**src/rtl/scam_rr_nb_reader_pkg.sv**
```systemverilog
// Shared types and helpers for the round-robin SCAM channel reader.
//   state_t  : reader FSM state (READ = polling an input channel,
//              WRITE = offering the accumulator downstream)
//   next_ptr : round-robin successor of a channel index, wrapping at num_ch
package scam_rr_nb_reader_pkg;

  typedef enum logic {
    READ  = 1'b0,
    WRITE = 1'b1
  } state_t;

  // Channel index after ptr, wrapping num_ch-1 back to 0.
  function automatic int unsigned next_ptr(input int unsigned ptr,
                                           input int unsigned num_ch);
    return (ptr == num_ch - 1) ? 0 : ptr + 1;
  endfunction

endpackage

```
**src/rtl/scam_rr_nb_reader_if.sv**
```systemverilog
// Bus bundle between the reader, its NUM_CH producers and its consumer.
//   ch_in        : channel data, channel k at [k*DATA_W +: DATA_W]
//   ch_in_sync   : producer k has valid data
//   ch_in_notify : reader ready to take channel k (one-hot or zero)
//   m_in         : shared master input, always readable
//   out          : accumulator value offered downstream
//   out_sync     : consumer ready to take out
//   out_notify   : out is valid
//   nb_result    : per-channel outcome of the last read attempt
// Modports: slave = the reader's view, master = the environment's view.
interface scam_rr_nb_reader_if #(
  parameter int NUM_CH = 4,
  parameter int DATA_W = 32
);
  logic [NUM_CH*DATA_W-1:0] ch_in;
  logic [NUM_CH-1:0]        ch_in_sync;
  logic [NUM_CH-1:0]        ch_in_notify;
  logic [DATA_W-1:0]        m_in;
  logic [DATA_W-1:0]        out;
  logic                     out_sync;
  logic                     out_notify;
  logic [NUM_CH-1:0]        nb_result;

  modport slave (
    input  ch_in, ch_in_sync, m_in, out_sync,
    output ch_in_notify, out, out_notify, nb_result
  );

  modport master (
    output ch_in, ch_in_sync, m_in, out_sync,
    input  ch_in_notify, out, out_notify, nb_result
  );
endinterface

```
**src/rtl/scam_rr_nb_reader.sv**
```systemverilog
// Round-robin multi-channel reader for SCAM-style blocking ports.
// Polls NUM_CH input channels in turn; each accepted value plus the shared
// m_in is added into a signed accumulator, and every new accumulator value
// is offered once on the blocking output port.
// NB_MODE=0 waits on the current channel until its producer syncs;
// NB_MODE=1 gives each channel a single-cycle window, recording hit/miss
// in nb_result, then moves on.
// Ports:
//   clk : clock, all state updates on posedge
//   rst : asynchronous, active-low reset
//   bus : scam_rr_nb_reader_if.slave (channel, master input and output ports)
import scam_rr_nb_reader_pkg::*;

module scam_rr_nb_reader #(
  parameter int                       NUM_CH   = 4,
  parameter int                       DATA_W   = 32,
  parameter bit                       NB_MODE  = 1'b0,
  parameter logic signed [DATA_W-1:0] INIT_VAL = 1337
) (
  input  logic                  clk,
  input  logic                  rst,
  scam_rr_nb_reader_if.slave    bus
);

  localparam int PTR_W = (NUM_CH > 1) ? $clog2(NUM_CH) : 1;

  state_t                     state_reg, state_next;
  logic [PTR_W-1:0]           ptr_reg, ptr_next;
  logic signed [DATA_W-1:0]   acc_reg, acc_next;
  logic [DATA_W-1:0]          out_reg, out_next;
  logic                       out_notify_reg, out_notify_next;
  logic [NUM_CH-1:0]          ch_notify_reg, ch_notify_next;
  logic [NUM_CH-1:0]          nb_result_reg, nb_result_next;

  logic [PTR_W-1:0]           ptr_inc;
  logic [NUM_CH-1:0]          inc_onehot;
  logic signed [DATA_W-1:0]   ch_data [NUM_CH];
  logic signed [DATA_W-1:0]   sum;
  logic                       cur_sync;

  assign ptr_inc = PTR_W'(next_ptr(32'(ptr_reg), NUM_CH));

  // Unpack the flat channel bus and pre-decode the one-hot notify for the
  // channel after ptr, so the FSM can load it directly into the register.
  for (genvar gi = 0; gi < NUM_CH; gi++) begin : g_ch
    assign ch_data[gi]    = bus.ch_in[gi*DATA_W +: DATA_W];
    assign inc_onehot[gi] = (ptr_inc == PTR_W'(gi));
  end

  // Two's-complement wrap is intended; no saturation.
  assign sum      = acc_reg + ch_data[ptr_reg] + $signed(bus.m_in);
  assign cur_sync = bus.ch_in_sync[ptr_reg];

  always_ff @(posedge clk or negedge rst) begin
    if (!rst) begin
      state_reg      <= READ;
      ptr_reg        <= '0;
      acc_reg        <= INIT_VAL;
      out_reg        <= '0;
      out_notify_reg <= 1'b0;
      ch_notify_reg  <= NUM_CH'(1);
      nb_result_reg  <= '0;
    end else begin
      state_reg      <= state_next;
      ptr_reg        <= ptr_next;
      acc_reg        <= acc_next;
      out_reg        <= out_next;
      out_notify_reg <= out_notify_next;
      ch_notify_reg  <= ch_notify_next;
      nb_result_reg  <= nb_result_next;
    end
  end

  always_comb begin
    state_next      = state_reg;
    ptr_next        = ptr_reg;
    acc_next        = acc_reg;
    out_next        = out_reg;
    out_notify_next = out_notify_reg;
    ch_notify_next  = ch_notify_reg;
    nb_result_next  = nb_result_reg;

    case (state_reg)
      // In READ the notify register always equals 1<<ptr, so the sync of
      // the current channel alone decides the handshake.
      READ: begin
        if (cur_sync) begin
          acc_next                = sum;
          out_next                = sum;
          nb_result_next[ptr_reg] = 1'b1;
          ch_notify_next          = '0;
          out_notify_next         = 1'b1;
          state_next              = WRITE;
        end else if (NB_MODE) begin
          nb_result_next[ptr_reg] = 1'b0;
          ptr_next                = ptr_inc;
          ch_notify_next          = inc_onehot;
        end
      end
      // out_notify is always high here; inputs are not notified so their
      // syncs cannot cause a transfer.
      WRITE: begin
        if (bus.out_sync) begin
          out_notify_next = 1'b0;
          ptr_next        = ptr_inc;
          ch_notify_next  = inc_onehot;
          state_next      = READ;
        end
      end
      default: state_next = READ;
    endcase
  end

  assign bus.ch_in_notify = ch_notify_reg;
  assign bus.out          = out_reg;
  assign bus.out_notify   = out_notify_reg;
  assign bus.nb_result    = nb_result_reg;

endmodule

```
**src/flat_wrapper.sv**
```systemverilog
// flat-port wrapper written by rule: the top's interface ports become plain ports
module scam_rr_nb_reader_flat 
#(
  parameter int                       NUM_CH   = 4,
  parameter int                       DATA_W   = 32,
  parameter bit                       NB_MODE  = 1'b0,
  parameter logic signed [DATA_W-1:0] INIT_VAL = 1337
)
  (clk, rst, bus_ch_in, bus_ch_in_sync, bus_m_in, bus_out_sync, bus_ch_in_notify, bus_out, bus_out_notify, bus_nb_result);
  scam_rr_nb_reader_if #(.NUM_CH(NUM_CH), .DATA_W(DATA_W)) bus_i ();
  input  logic clk;
  input  logic rst;
  input wire logic [$bits(bus_i.ch_in)-1:0] bus_ch_in;
  input wire logic [$bits(bus_i.ch_in_sync)-1:0] bus_ch_in_sync;
  input wire logic [$bits(bus_i.m_in)-1:0] bus_m_in;
  input wire logic [$bits(bus_i.out_sync)-1:0] bus_out_sync;
  output wire logic [$bits(bus_i.ch_in_notify)-1:0] bus_ch_in_notify;
  output wire logic [$bits(bus_i.out)-1:0] bus_out;
  output wire logic [$bits(bus_i.out_notify)-1:0] bus_out_notify;
  output wire logic [$bits(bus_i.nb_result)-1:0] bus_nb_result;
  assign bus_i.ch_in = bus_ch_in;
  assign bus_i.ch_in_sync = bus_ch_in_sync;
  assign bus_i.m_in = bus_m_in;
  assign bus_i.out_sync = bus_out_sync;
  assign bus_ch_in_notify = bus_i.ch_in_notify;
  assign bus_out = bus_i.out;
  assign bus_out_notify = bus_i.out_notify;
  assign bus_nb_result = bus_i.nb_result;
  scam_rr_nb_reader #(.NUM_CH(NUM_CH), .DATA_W(DATA_W), .NB_MODE(NB_MODE), .INIT_VAL(INIT_VAL)) u_core (.clk(clk), .rst(rst), .bus(bus_i));
endmodule
```
**config.mk**
```make
export PLATFORM = ihp-sg13g2
export DESIGN_NAME = scam_rr_nb_reader_flat
export DESIGN_NICKNAME = d
export VERILOG_FILES = /design/src/rtl/scam_rr_nb_reader_pkg.sv /design/src/rtl/scam_rr_nb_reader_if.sv /design/src/rtl/scam_rr_nb_reader.sv /design/src/flat_wrapper.sv
export SDC_FILE = /design/constraint.sdc
export NUM_CORES = 1
export LEC_CHECK = 0
export BUFFER_PORTS_ARGS = -buffer_cell sg13g2_buf_2
export CAP_MARGIN = 20
export CELL_PAD_IN_SITES_DETAIL_PLACEMENT = 1
export CELL_PAD_IN_SITES_GLOBAL_PLACEMENT = 1
export CORE_AREA = 35 35 209 212
export CTS_CLUSTER_DIAMETER = 150
export CTS_CLUSTER_SIZE = 7
export DETAILED_ROUTE_END_ITERATION = 8
export DIE_AREA = 0 0 244 247
export HOLD_SLACK_MARGIN = 0.08
export PLACE_DENSITY = 0.77
export SLEW_MARGIN = 20
export SYNTH_ARGS = -nofsm -noshare
export SYNTH_HDL_FRONTEND = slang
export SYNTH_SLANG_ARGS = --single-unit
export TNS_END_PERCENT = 5
```
**constraint.sdc**
```tcl
create_clock -name clk -period 4.1 [get_ports clk]
set_input_delay 0 -clock clk [delete_from_list [all_inputs] [get_ports clk]]
set_output_delay 0 -clock clk [all_outputs]
set_load 0.02 [all_outputs]
```
==> results of run 1 <==
[cell usage after synthesis (all sizes together)]
cell type  count  area share (%)
xnor2         83              10
a21oi         48             3.7
or2           19             1.4
or3            4            0.43
and4           2            0.24
mux4          34              11
or4            6            0.73
dfrbpq        50              21
a21o          35             3.7
nand3b         9            0.96
nor4           6            0.73
a221oi        17             2.1
a22oi         26             2.4
nor2b         23             1.8
nand2         92             5.6
buf           89             6.4
o21ai         89             6.8
xor2          32             3.9
nand2b        20             1.5
nor2          73             4.5
nand4         10            0.92
and3           5            0.53
and2          24             1.8
nor3          20             1.5
inv           56             2.6
mux2          13             2.0
nand3         28             2.1
[what timing repair did]
action                                  in CTS  in global routing
hold buffers                                 2                  0
setup buffers                                0                  3
gates resized for setup                      0                  5
hold endpoints to repair                     5                  0
endpoints found under the setup margin       0                  5
[tightest hold or removal path, stage by stage]
cell     delay [ps]
buf_2            70
o21ai_1          80
xor2_1           80
o21ai_1          60
[metal layers]
layer | vias up | share of wire, %
Metal1 | 3552 | -
Metal2 | 3133 | 52
Metal3 | 54 | 46
Metal4 | 2 | 1.4
Metal5 | - | 0.12
[area by class of cell]
cell class	instances	area [um^2]	share of cell area, %
clock buffer	9	212	1.56
timing repair buffer	254	2250	16.5
multi-input combinational	718	8380	61.5
clock inverter	6	32.7	0.240
inverter	56	305	2.24
sequential	50	2450	18.0
[how the worst min path moves through the flow]
stage | startpoint | end | cells after the start
3_5_place_dp | bus_out_sync | u_core.bus.out_notify | 2
2_1_floorplan | rst | u_core.acc_reg[0] | 0
6_report | bus_m_in[1] | u_core.bus.out[2] | 4
3_3_place_gp | bus_out_sync | u_core.bus.out_notify | 2
4_1_cts | bus_m_in[1] | u_core.bus.out[2] | 4
5_1_grt | bus_m_in[19] | u_core.bus.out[20] | 4
[cells by family (layout without fill, tap and decap cells)]
logic type	count (synthesis)	count (layout)
simple gates	341	341
compound gates	215	215
buf+inv	145	325
xor+xnor	115	115
flops	50	50
mux	47	47
[metrics by stage]
stage          std cells  worst slack (ps)  cell area [um^2]  hold WS (ps)  util, %
2_1_floorplan        913              1100             11900          97.0        -
3_3_place_gp        1073               111             13300           229     44.1
3_5_place_dp        1073              32.8             13300           243     44.1
4_1_cts             1090              20.1             13600           130     45.0
5_1_grt             1093              38.7             13600           155     45.1
6_report            1093               344             13600           149     45.1
[layout by cell type, fill, tap and decap left out, drive strengths merged, types with 9 or more instances in the layout]
| master | synthesis | final |
|---|---|---|
| a21o | 35 | 35 |
| a21oi | 48 | 48 |
| a221oi | 17 | 17 |
| a22oi | 26 | 26 |
| and2 | 24 | 24 |
| buf | 89 | 261 |
| dfrbpq | 50 | 50 |
| inv | 56 | 62 |
| mux2 | 13 | 13 |
| mux4 | 34 | 34 |
| nand2 | 92 | 92 |
| nand2b | 20 | 20 |
| nand3 | 28 | 28 |
| nand3b | 9 | 9 |
| nand4 | 10 | 10 |
| nor2 | 73 | 73 |
| nor2b | 23 | 23 |
| nor3 | 20 | 20 |
| o21ai | 89 | 89 |
| or2 | 19 | 19 |
| xnor2 | 83 | 83 |
| xor2 | 32 | 32 |
==> metrics.md, run 1 <==
| Metric | Value |
|---|---|
| Worst-Margin Slew | around 350 ps |
| Hold crit path type | in2reg |
| Multiplexer area fraction after synthesis | between 10% and 20% |
| Row cnt | between 40 and 50 |
| Total grt overflow | 0 |
| Simple-gate area share of the yosys netlist | around a quarter |
| R2r setup slk | 340 ps |
| Starting density of the core | between 30 and 40% |
| Crit path from | u_core.ptr_reg[1] |
| Clock skew | 5.59 ps |
| Worst-path cell chain | buf_2, mux4_1, o21ai_1, nand2_1, mux2_1, a22oi_1, or3_1, or3_1, a21oi_1, nor3_1, nor4_2, a21o_1, nand3_1, a221oi_1, o21ai_1, o21ai_1, nand3b_1 |
| Critical Path Stages | 17 |
| DRT Wirelength | between 30,000 and 40,000 um |
| Clk slew on worst S/H paths | around 30 ps |
| Diode count | 0 |
| Largest net degree at the start of global routing | 9 |
| YS warnings | 1 |
| Num tapcells | 0 |
| Syn avg cell area | roughly 13 um^2 |
| Clock Latency Late Sink | approximately 190 ps |
| Crit path DAT | around 3800 ps |
| Vias in the first global route | roughly 7,000 |
| Ports | ~210 |
| Gr usage total | ~7.6% |
| RD Place Congestion | just over 0.6 |
| Root Buffer | buf_8 |
| # fillers | 2,288 |
| CP endpoint kind | flop |
| WS Path Type | reg2reg |
| Setup crit start kind | flop |
| Routed vias/inst | just over 6 |
| Post-Syn Instances | about 900 |
| CTS Sinks | 50 |
| Worst path buffer plus inverter count | 1 |
| RSZ-0062 raised after global routing | no |
| DRC violations left | 0 |
| CP endpoint | u_core.bus.out[30] |
| Initial DRC Count | 318 |
| Final cycle utilization of the critical path | between 90% and 100% |
| Most frequent CP cell | o21ai_1 |
| CTS tree | done |
| Initial antenna violation count | 0 |
| Metal4 Resource Use GR | less than 1% |
| Metal2 WL | roughly 19,000 um |
| Largest register FFs | 31 |
| Core area | about 0.030 mm^2 |
| First-pass GRT wire length | 51,700 um |
| XOR/XNOR Fraction of Synth Area | between 10% and 20% |
| Clock buffer depth | 2 |
| Area grow syn2layout | 14.6% |
| Number of max-cap violations | 0 |
| Metal3 usage | roughly 13% |
| Remaining antenna violation count | 0 |
| DR WL Metal3 | 16,500 um |
| Final hold vios | 0 |
| Netlist cell types | 32 |
| CP max FO | 8 |
| Share of layout cells above drive strength 1 | 20.9% |
| Die Y | 247 um |
| Cell Area, Synth | 0.0119 mm^2 |
| Die Span X | ~240 um |
| Final TNS setup | 0 ps |
| Global routing's busiest layer | Metal2 |
| RR Endpoint | u_core.bus.out[30] |
| Status | finished, final reports clean |
| WL Metal4 | 494 um |
| Post-synthesis sequential area ratio | roughly a fifth |
| Main combinational cell family by area after synthesis | simple AND/OR/NAND/NOR gates |
| Total Nets Final | 1,256 |
| Reg-to-Reg Start | u_core.ptr_reg[1] |
| Via Count | between 6,000 and 7,000 |
| Final setup viols | 0 |
| Die area | 0.0603 mm^2 |
| Slew HR | about 86% |
| Pins over their fanout limit | 0 |
| Initial DRT Pass Iterations | 4 |
| Post-DP HPWL | slightly above 30,000 um |
| DR WL/cell | around 33 um |
| R2R cell count | 17 |
| Required time worst endpoint | between 4000 and 5000 ps |
| Max incr delay on CP | about 310 ps |
| H-tree depth | 3 |
| Fin crit period | 3760 ps |
| IO buf count | ~210 |
| Cell family with most CP delay | simple AND/OR/NAND/NOR gates |
| Max Fclk | around 270 MHz |
| GRT Metal2 Usage | approximately 18% |
| Max-slew violation count | 0 |
| Compound-cell area share of the yosys netlist | 18.6% |
| Num CTS Buffers | 9 |
| Slowest stage cell, crit path | nand2_1 |
| #FFs+latches synth | 50 |
| Syn Nets | between 1,000 and 1,500 |
Power of run 1 is left out: the tool's default activity adds up to more than one toggle a clock period on the data nets, which glitch-free logic cannot reach.
==> inputs of run 2 (changes only) <==
Settings changed: CORE_AREA 35 35 209 212 to 24 24 198 201, DIE_AREA 0 0 244 247 to 0 0 222 225, PLACE_DENSITY 0.77 to 0.82.
==> run 2 against run 1 <==
Net effect:
- final cell count about the same
- non-clock buffer count increased by 1
- setup slack improved by 74 ps
- sequential share of layout area about the same
- clock skew decreased by 0.70 ps
- largest cell class unchanged
- global-route usage increased by 0.66 points
- count of clock-buffer cells in the layout unchanged
- critical path depth increased by 2
- register-to-register slack improved by 70 ps
- fmax increased by 2.0%
- die area decreased by 17%
- critical path type unchanged
- critical endpoint unchanged
==> metrics.md, run 2 (synthesis gave the netlist of run 1 again) <==
| Metric | Value |
|---|---|
| Status | finished, final reports clean |
| DR WL Metal3 | 15,100 um (-8.6%) |
| Clock buffer depth | 2 (unchanged) |
| Crit path DAT | 3750 ps (-70 ps) |
| Post-DP HPWL | 27,400 um (-9.9%) |
| Gr usage total | 8.24% (+0.66 points) |
| Remaining antenna violation count | 0 (unchanged) |
| Starting density of the core | 39.4% (unchanged) |
| DRT Wirelength | 31,900 um (-11%) |
| Vias in the first global route | 7,030 (+0.41%) |
| Initial DRT Pass Iterations | 4 (unchanged) |
| First-pass GRT wire length | 47,900 um (-7.5%) |
| Share of layout cells above drive strength 1 | 20.6% (-0.29 points) |
| Ports | 208 (unchanged) |
| Final worst slack | 418 ps (+73.9 ps) |
| Final TNS setup | 0 ps (unchanged) |
| Commonest non-fill, non-tap cell in the layout | buf_2 |
| Worst-path cell chain | buf_2, buf_1, mux4_1, xnor2_1, buf_1, and2_1, mux2_1, a22oi_1, or3_1, or3_1, a21oi_1, nor3_1, nor4_2, a21o_1, nand3_1, a221oi_1, o21ai_1, o21ai_1, nand3b_1 |
| Storage cell area | 0.00245 mm^2 (unchanged) |
| CTS Sinks | 50 (unchanged) |
| Clk slew on worst S/H paths | 40 ps (about the same) |
| CP endpoint kind | flop |
| Largest net degree at the start of global routing | 9 (unchanged) |
| Place WS | 166 ps (+134 ps) |
| WL Metal4 | 279 um (-44%) |
| Footprint of the multi-input gates | 0.00838 mm^2 (unchanged) |
| Diode count | 0 (unchanged) |
| Max-slew violation count | 0 (unchanged) |
| Max incr delay on CP | 340 ps (+30 ps) |
| Most frequent cells in the layout | buf_2, nand2_1, o21ai_1 |
| Num tapcells | 0 (unchanged) |
| Clock Latency Late Sink | 190 ps (about the same) |
| Final cycle utilization of the critical path | 89.8% (-1.8 points) |
| Slew HR | 84.9% (-1.3 points) |
| Clock skew | 4.89 ps (-0.702 ps) |
| Die Span X | 222 um (-9.0%) |
| Max Fclk | 272 MHz (+2.0%) |
| Number of max-cap violations | 0 (unchanged) |
| Slowest stage cell, crit path | mux4_1 |
| Routed vias/inst | 6.06 (-1.7%) |
| Worst-Margin Slew | 380 ps (+32.4 ps) |
| IO buf count | 207 (unchanged) |
| Die Y | 225 um (-8.9%) |
| Num CTS Buffers | 9 (unchanged) |
| RD Place Congestion | 0.614 (about the same) |
| CP max FO | 8 (unchanged) |
| Final hold vios | 0 (unchanged) |
| DR WL/cell | 29.1 um (-11%) |
| Area grow syn2layout | 14.6% (about the same) |
| Initial DRC Count | 282 (-11%) |
| # fillers | 2,306 (+0.79%) |
| CTS tree | done |
| Core area | 0.0302 mm^2 (unchanged) |
| Die area | 0.0500 mm^2 (-17%) |
| H-tree depth | 3 (unchanged) |
| RSZ-0062 raised after global routing | no |
| R2r setup slk | 420 ps (+70 ps) |
| Pins over their fanout limit | 0 (unchanged) |
| DRC violations left | 0 (unchanged) |
| Initial antenna violation count | 0 (unchanged) |
| Total grt overflow | 0 (unchanged) |
| Setup crit start kind | flop |
| Via Count | 6,630 (-1.6%) |
| Root Buffer | buf_8 |
| Fin crit period | 3680 ps (-73.9 ps) |
| Total Nets Final | 1,257 (+0.080%) |
| WS Path Type | reg2reg |
| Metal2 WL | 16,500 um (-11%) |
| Row cnt | 46 (unchanged) |
| Largest register FFs | 31 (unchanged) |
| Final setup viols | 0 (unchanged) |
| Hold crit path type | in2reg |
| Required time worst endpoint | 4170 ps (about the same) |
run 2: cell types whose count changed in the layout (fill, tap and decap cells not counted):
cell,change
buf_1,+4
buf_2,-3
run 2: stage by stage:
stage | instances | hold WS (ps) | area (um^2) | utilization, %
after global routing | 1094 | 147 | 13600 | 45.1
after CTS | 1091 | 133 | 13600 | 45.0
after detailed placement | 1074 | 230 | 13300 | 44.1
after floorplan | 913 | 97.0 | 11900 | -
final | 1094 | 155 | 13600 | 45.1
after global placement | 1074 | 218 | 13300 | 44.1
run 2: what timing repair did:
action                     CTS  global route
hold endpoints to repair     7             0
setup endpoints to repair    0             6
hold buffers                 2             0
setup buffers                0             3
gates resized for setup      0             2
run 2: metal layers:
layer	track usage (%)	share of wire [%]
Metal5	0	0.019
Metal4	0	0.88
Metal3	14.1	47
Metal2	19.3	52
run 2: worst paths after layout:
| path | start | endpoint | depth (start not counted) |
|---|---|---|---|
| max | u_core.ptr_reg[1] | u_core.bus.out[30] | 19 |
| min | bus_m_in[0] | u_core.acc_reg[0] | 4 |
| max reg2reg | u_core.ptr_reg[1] | u_core.bus.out[30] | 19 |
| min reg2reg | u_core.bus.nb_result[3] | u_core.bus.nb_result[3] | 2 |
| max in group asynchronous | rst | u_core.bus.out[12] | 4 |
| min in group asynchronous | rst | u_core.bus.out[21] | 2 |
run 2: layout make-up:
cell class              count  share of cell area [%]
clock buffers               9                    1.56
multi-input cells         718                    61.4
clock inverters             6                   0.240
inverters                  56                    2.24
flip-flops and latches     50                    18.0
repair buffers            255                    16.5
run 2: critical path, delay by kind of cell, from the launching register on:
family	cells	cell delay [ps]
AND/OR/NAND/NOR	7	1180
AO/OA/AOI/OAI	6	840
buffers and inverters	3	660
multiplexers	2	430
flip-flops	1	290
XOR/XNOR	1	150
Power of run 2 is left out for the same reason.
==> inputs of run 3 (changes only) <==
==> constraint.sdc (replaced) <==
create_clock -name clk -period 4.1 [get_ports clk]
set_input_delay 1.025 -clock clk [delete_from_list [all_inputs] [get_ports clk]]
set_output_delay 1.025 -clock clk [all_outputs]
set_load 0.02 [all_outputs]
==> run 3 against run 2 <==
Net effect:
- worst hold slack better by 130 ps
- clock skew down 0.89 ps
- register-to-register slack worse by 30 ps
- sequential share of layout area down 0.066 points
- cell area up 0.29%
- critical path depth up 1
- setup slack worse by 200 ps
- critical endpoint is now u_core.bus.out[22]
- highest routed layer is now Metal4
==> metrics.md, run 3 (synthesis gave the netlist of run 1 again) <==
| Metric | Value |
|---|---|
| Min-delay src | u_core.bus.nb_result[1] |
| WS Path Type | in2reg |
| First-pass GRT wire length | 48,400 um (+1.2%) |
| Number of max-cap violations | 0 (unchanged) |
| CTS Sinks | 50 (unchanged) |
| Worst-Margin Slew | 376 ps (-3.50 ps) |
| Row cnt | 46 (unchanged) |
| Share of layout cells above drive strength 1 | 20.5% (-0.021 points) |
| Initial antenna violation count | 0 (unchanged) |
| Metal2 WL | 16,600 um (+1.1%) |
| CP max FO | 7 (-1) |
| Diode count | 0 (unchanged) |
| Num CTS Buffers | 9 (unchanged) |
| Gr usage total | 8.26% (+0.021 points) |
| Fin crit period | 3880 ps (+200 ps) |
| Post-DP HPWL | 27,400 um (+0.21%) |
| Initial DRC Count | 329 (+17%) |
| Final setup viols | 0 (unchanged) |
| WL Metal4 | 271 um (-2.9%) |
| Max-slew violation count | 0 (unchanged) |
| DR WL/cell | 29.0 um (-0.32%) |
| Post-CTS Hold Fix Bufs | 0 (-2) |
| IO buf count | 207 (unchanged) |
| Slew HR | 85.0% (+0.14 points) |
| Vias in the first global route | 7,032 (+0.028%) |
| CTS tree | done |
| Setup crit start kind | primary input |
| Root Buffer | buf_8 |
| Sink of the worst hold path | u_core.bus.nb_result[1] |
| RD Place Congestion | 0.606 (-1.3%) |
| Num tapcells | 0 (unchanged) |
| Die area | 0.0500 mm^2 (unchanged) |
| DR WL Metal3 | 15,000 um (-0.57%) |
| Most frequent cells in the layout | buf_2, nand2_1, o21ai_1 |
| Storage cell area | 0.00245 mm^2 (about the same) |
| Metal3 usage | 14.0% (-0.11 points) |
| RR Endpoint | u_core.bus.out[22] |
| Hold crit path type | reg2reg |
| R2r setup slk | 390 ps (-30 ps) |
| R2R cell count | 19 (unchanged) |
| CP endpoint kind | flop |
| Ports | 208 (unchanged) |
| Remaining antenna violation count | 0 (unchanged) |
| Hold depth | 1 (-3) |
| Via Count | 6,666 (+0.54%) |
| GRT Metal2 Usage | 19.5% (+0.23 points) |
| Clock Latency Late Sink | 180 ps (about the same) |
| Crit path from | bus_ch_in[96] |
| Metal4 Resource Use GR | 0% (unchanged) |
| Commonest non-fill, non-tap cell in the layout | buf_2 |
| Required time worst endpoint | 4160 ps (about the same) |
| Final hold vios | 0 (unchanged) |
| Slowest stage cell, crit path | mux4_1 |
| Clock buffer depth | 2 (unchanged) |
| Status | finished, final reports clean |
| Die Span X | 222 um (unchanged) |
| Max incr delay on CP | 250 ps (-90 ps) |
| Total Nets Final | 1,263 (+0.48%) |
| Reg-to-Reg Start | u_core.ptr_reg[1] |
| Initial DRT Pass Iterations | 4 (unchanged) |
| Die Y | 225 um (unchanged) |
| Clk slew on worst S/H paths | 30 ps (about the same) |
| Total grt overflow | 0 (unchanged) |
| Max Fclk | 258 MHz (-5.1%) |
| Starting density of the core | 39.4% (unchanged) |
| Final instance count without filler cells | 1,100 (+0.55%) |
| Footprint of the multi-input gates | 0.00838 mm^2 (about the same) |
| Final TNS setup | 0 ps (unchanged) |
| Area grow syn2layout | 15.0% |
| # fillers | 2,260 (-2.0%) |
| Final cycle utilization of the critical path | 94.7% (+4.9 points) |
| Clock skew | 4.00 ps (-0.888 ps) |
| Most frequent CP cell | a221oi_1 |
| Crit path DAT | 3940 ps (+190 ps) |
| DRC violations left | 0 (unchanged) |
| Post-Place Cells | 1,082 (+0.74%) |
| Global routing's busiest layer | Metal2 |
| Largest register FFs | 31 (unchanged) |
| Routed vias/inst | 6.06 (about the same) |
| H-tree depth | 3 (unchanged) |
| Final worst slack | 218 ps (-200 ps) |
| Pins over their fanout limit | 0 (unchanged) |
| Core area | 0.0302 mm^2 (unchanged) |
| Place WS | -66.3 ps (-233 ps) |
| Largest net degree at the start of global routing | 9 (unchanged) |
| Worst-path cell chain | buf_2, mux4_1, o21ai_1, buf_2, a221oi_1, nand3b_1, a221oi_1, nor4_2, a221oi_1, buf_2, a21o_1, a21oi_1, o21ai_1, nand3_1, a221oi_1, buf_1, or3_1, nand4_1, or4_1, nand3_1 |
| DRT Wirelength | 31,900 um (+0.23%) |
## run 3: cell types whose count changed in the layout (fill, tap and decap cells not counted), sizes merged
cell / change
buf: +8
dlygate4sd3: -2
## run 3: metal layers
metal | part of all wire [%] | up-vias
Metal1 | - | 3577
Metal2 | 52 | 3030
Metal3 | 47 | 59
Metal4 | 0.85 | 0
Metal5 | 0 | -
## run 3: through the flow
| step | utilization (%) | hold WS [ps] | area [um^2] |
|---|---|---|---|
| global route | 45.2 | 298 | 13700 |
| floorplan | - | 254 | 11900 |
| finish | 45.2 | 287 | 13700 |
| detailed placement | 44.3 | 272 | 13400 |
| global placement | 44.3 | 267 | 13400 |
| CTS | 45.1 | 286 | 13600 |
## run 3: worst max-delay path: cells and delay by family
family                 cells  cell delay (ps)
AND/OR/NAND/NOR            7              990
multiplexers               1              250
buffers and inverters      4              500
AO/OA/AOI/OAI              8             1180
## run 3: layout make-up
cell class / count / area share [%]
timing repair buffer: 261 / 16.8
inverter: 56 / 2.23
clock buffer: 9 / 1.55
sequential: 50 / 17.9
clock inverter: 6 / 0.239
multi-input combinational: 718 / 61.3
## run 3: timing repair
action / CTS / global route
hold endpoints to repair: 0 / 0
setup buffers: 0 / 3
setup endpoints to repair: 0 / 4
gates resized for setup: 0 / 1
## run 3: worst max path at each step
stage                               to  depth (start not counted)
floorplan           u_core.bus.out[22]                         19
global placement    u_core.bus.out[22]                         18
detailed placement  u_core.bus.out[22]                         18
CTS                 u_core.bus.out[22]                         18
global route        u_core.bus.out[22]                         20
finish              u_core.bus.out[22]                         20
Power of run 3 is left out for the same reason.
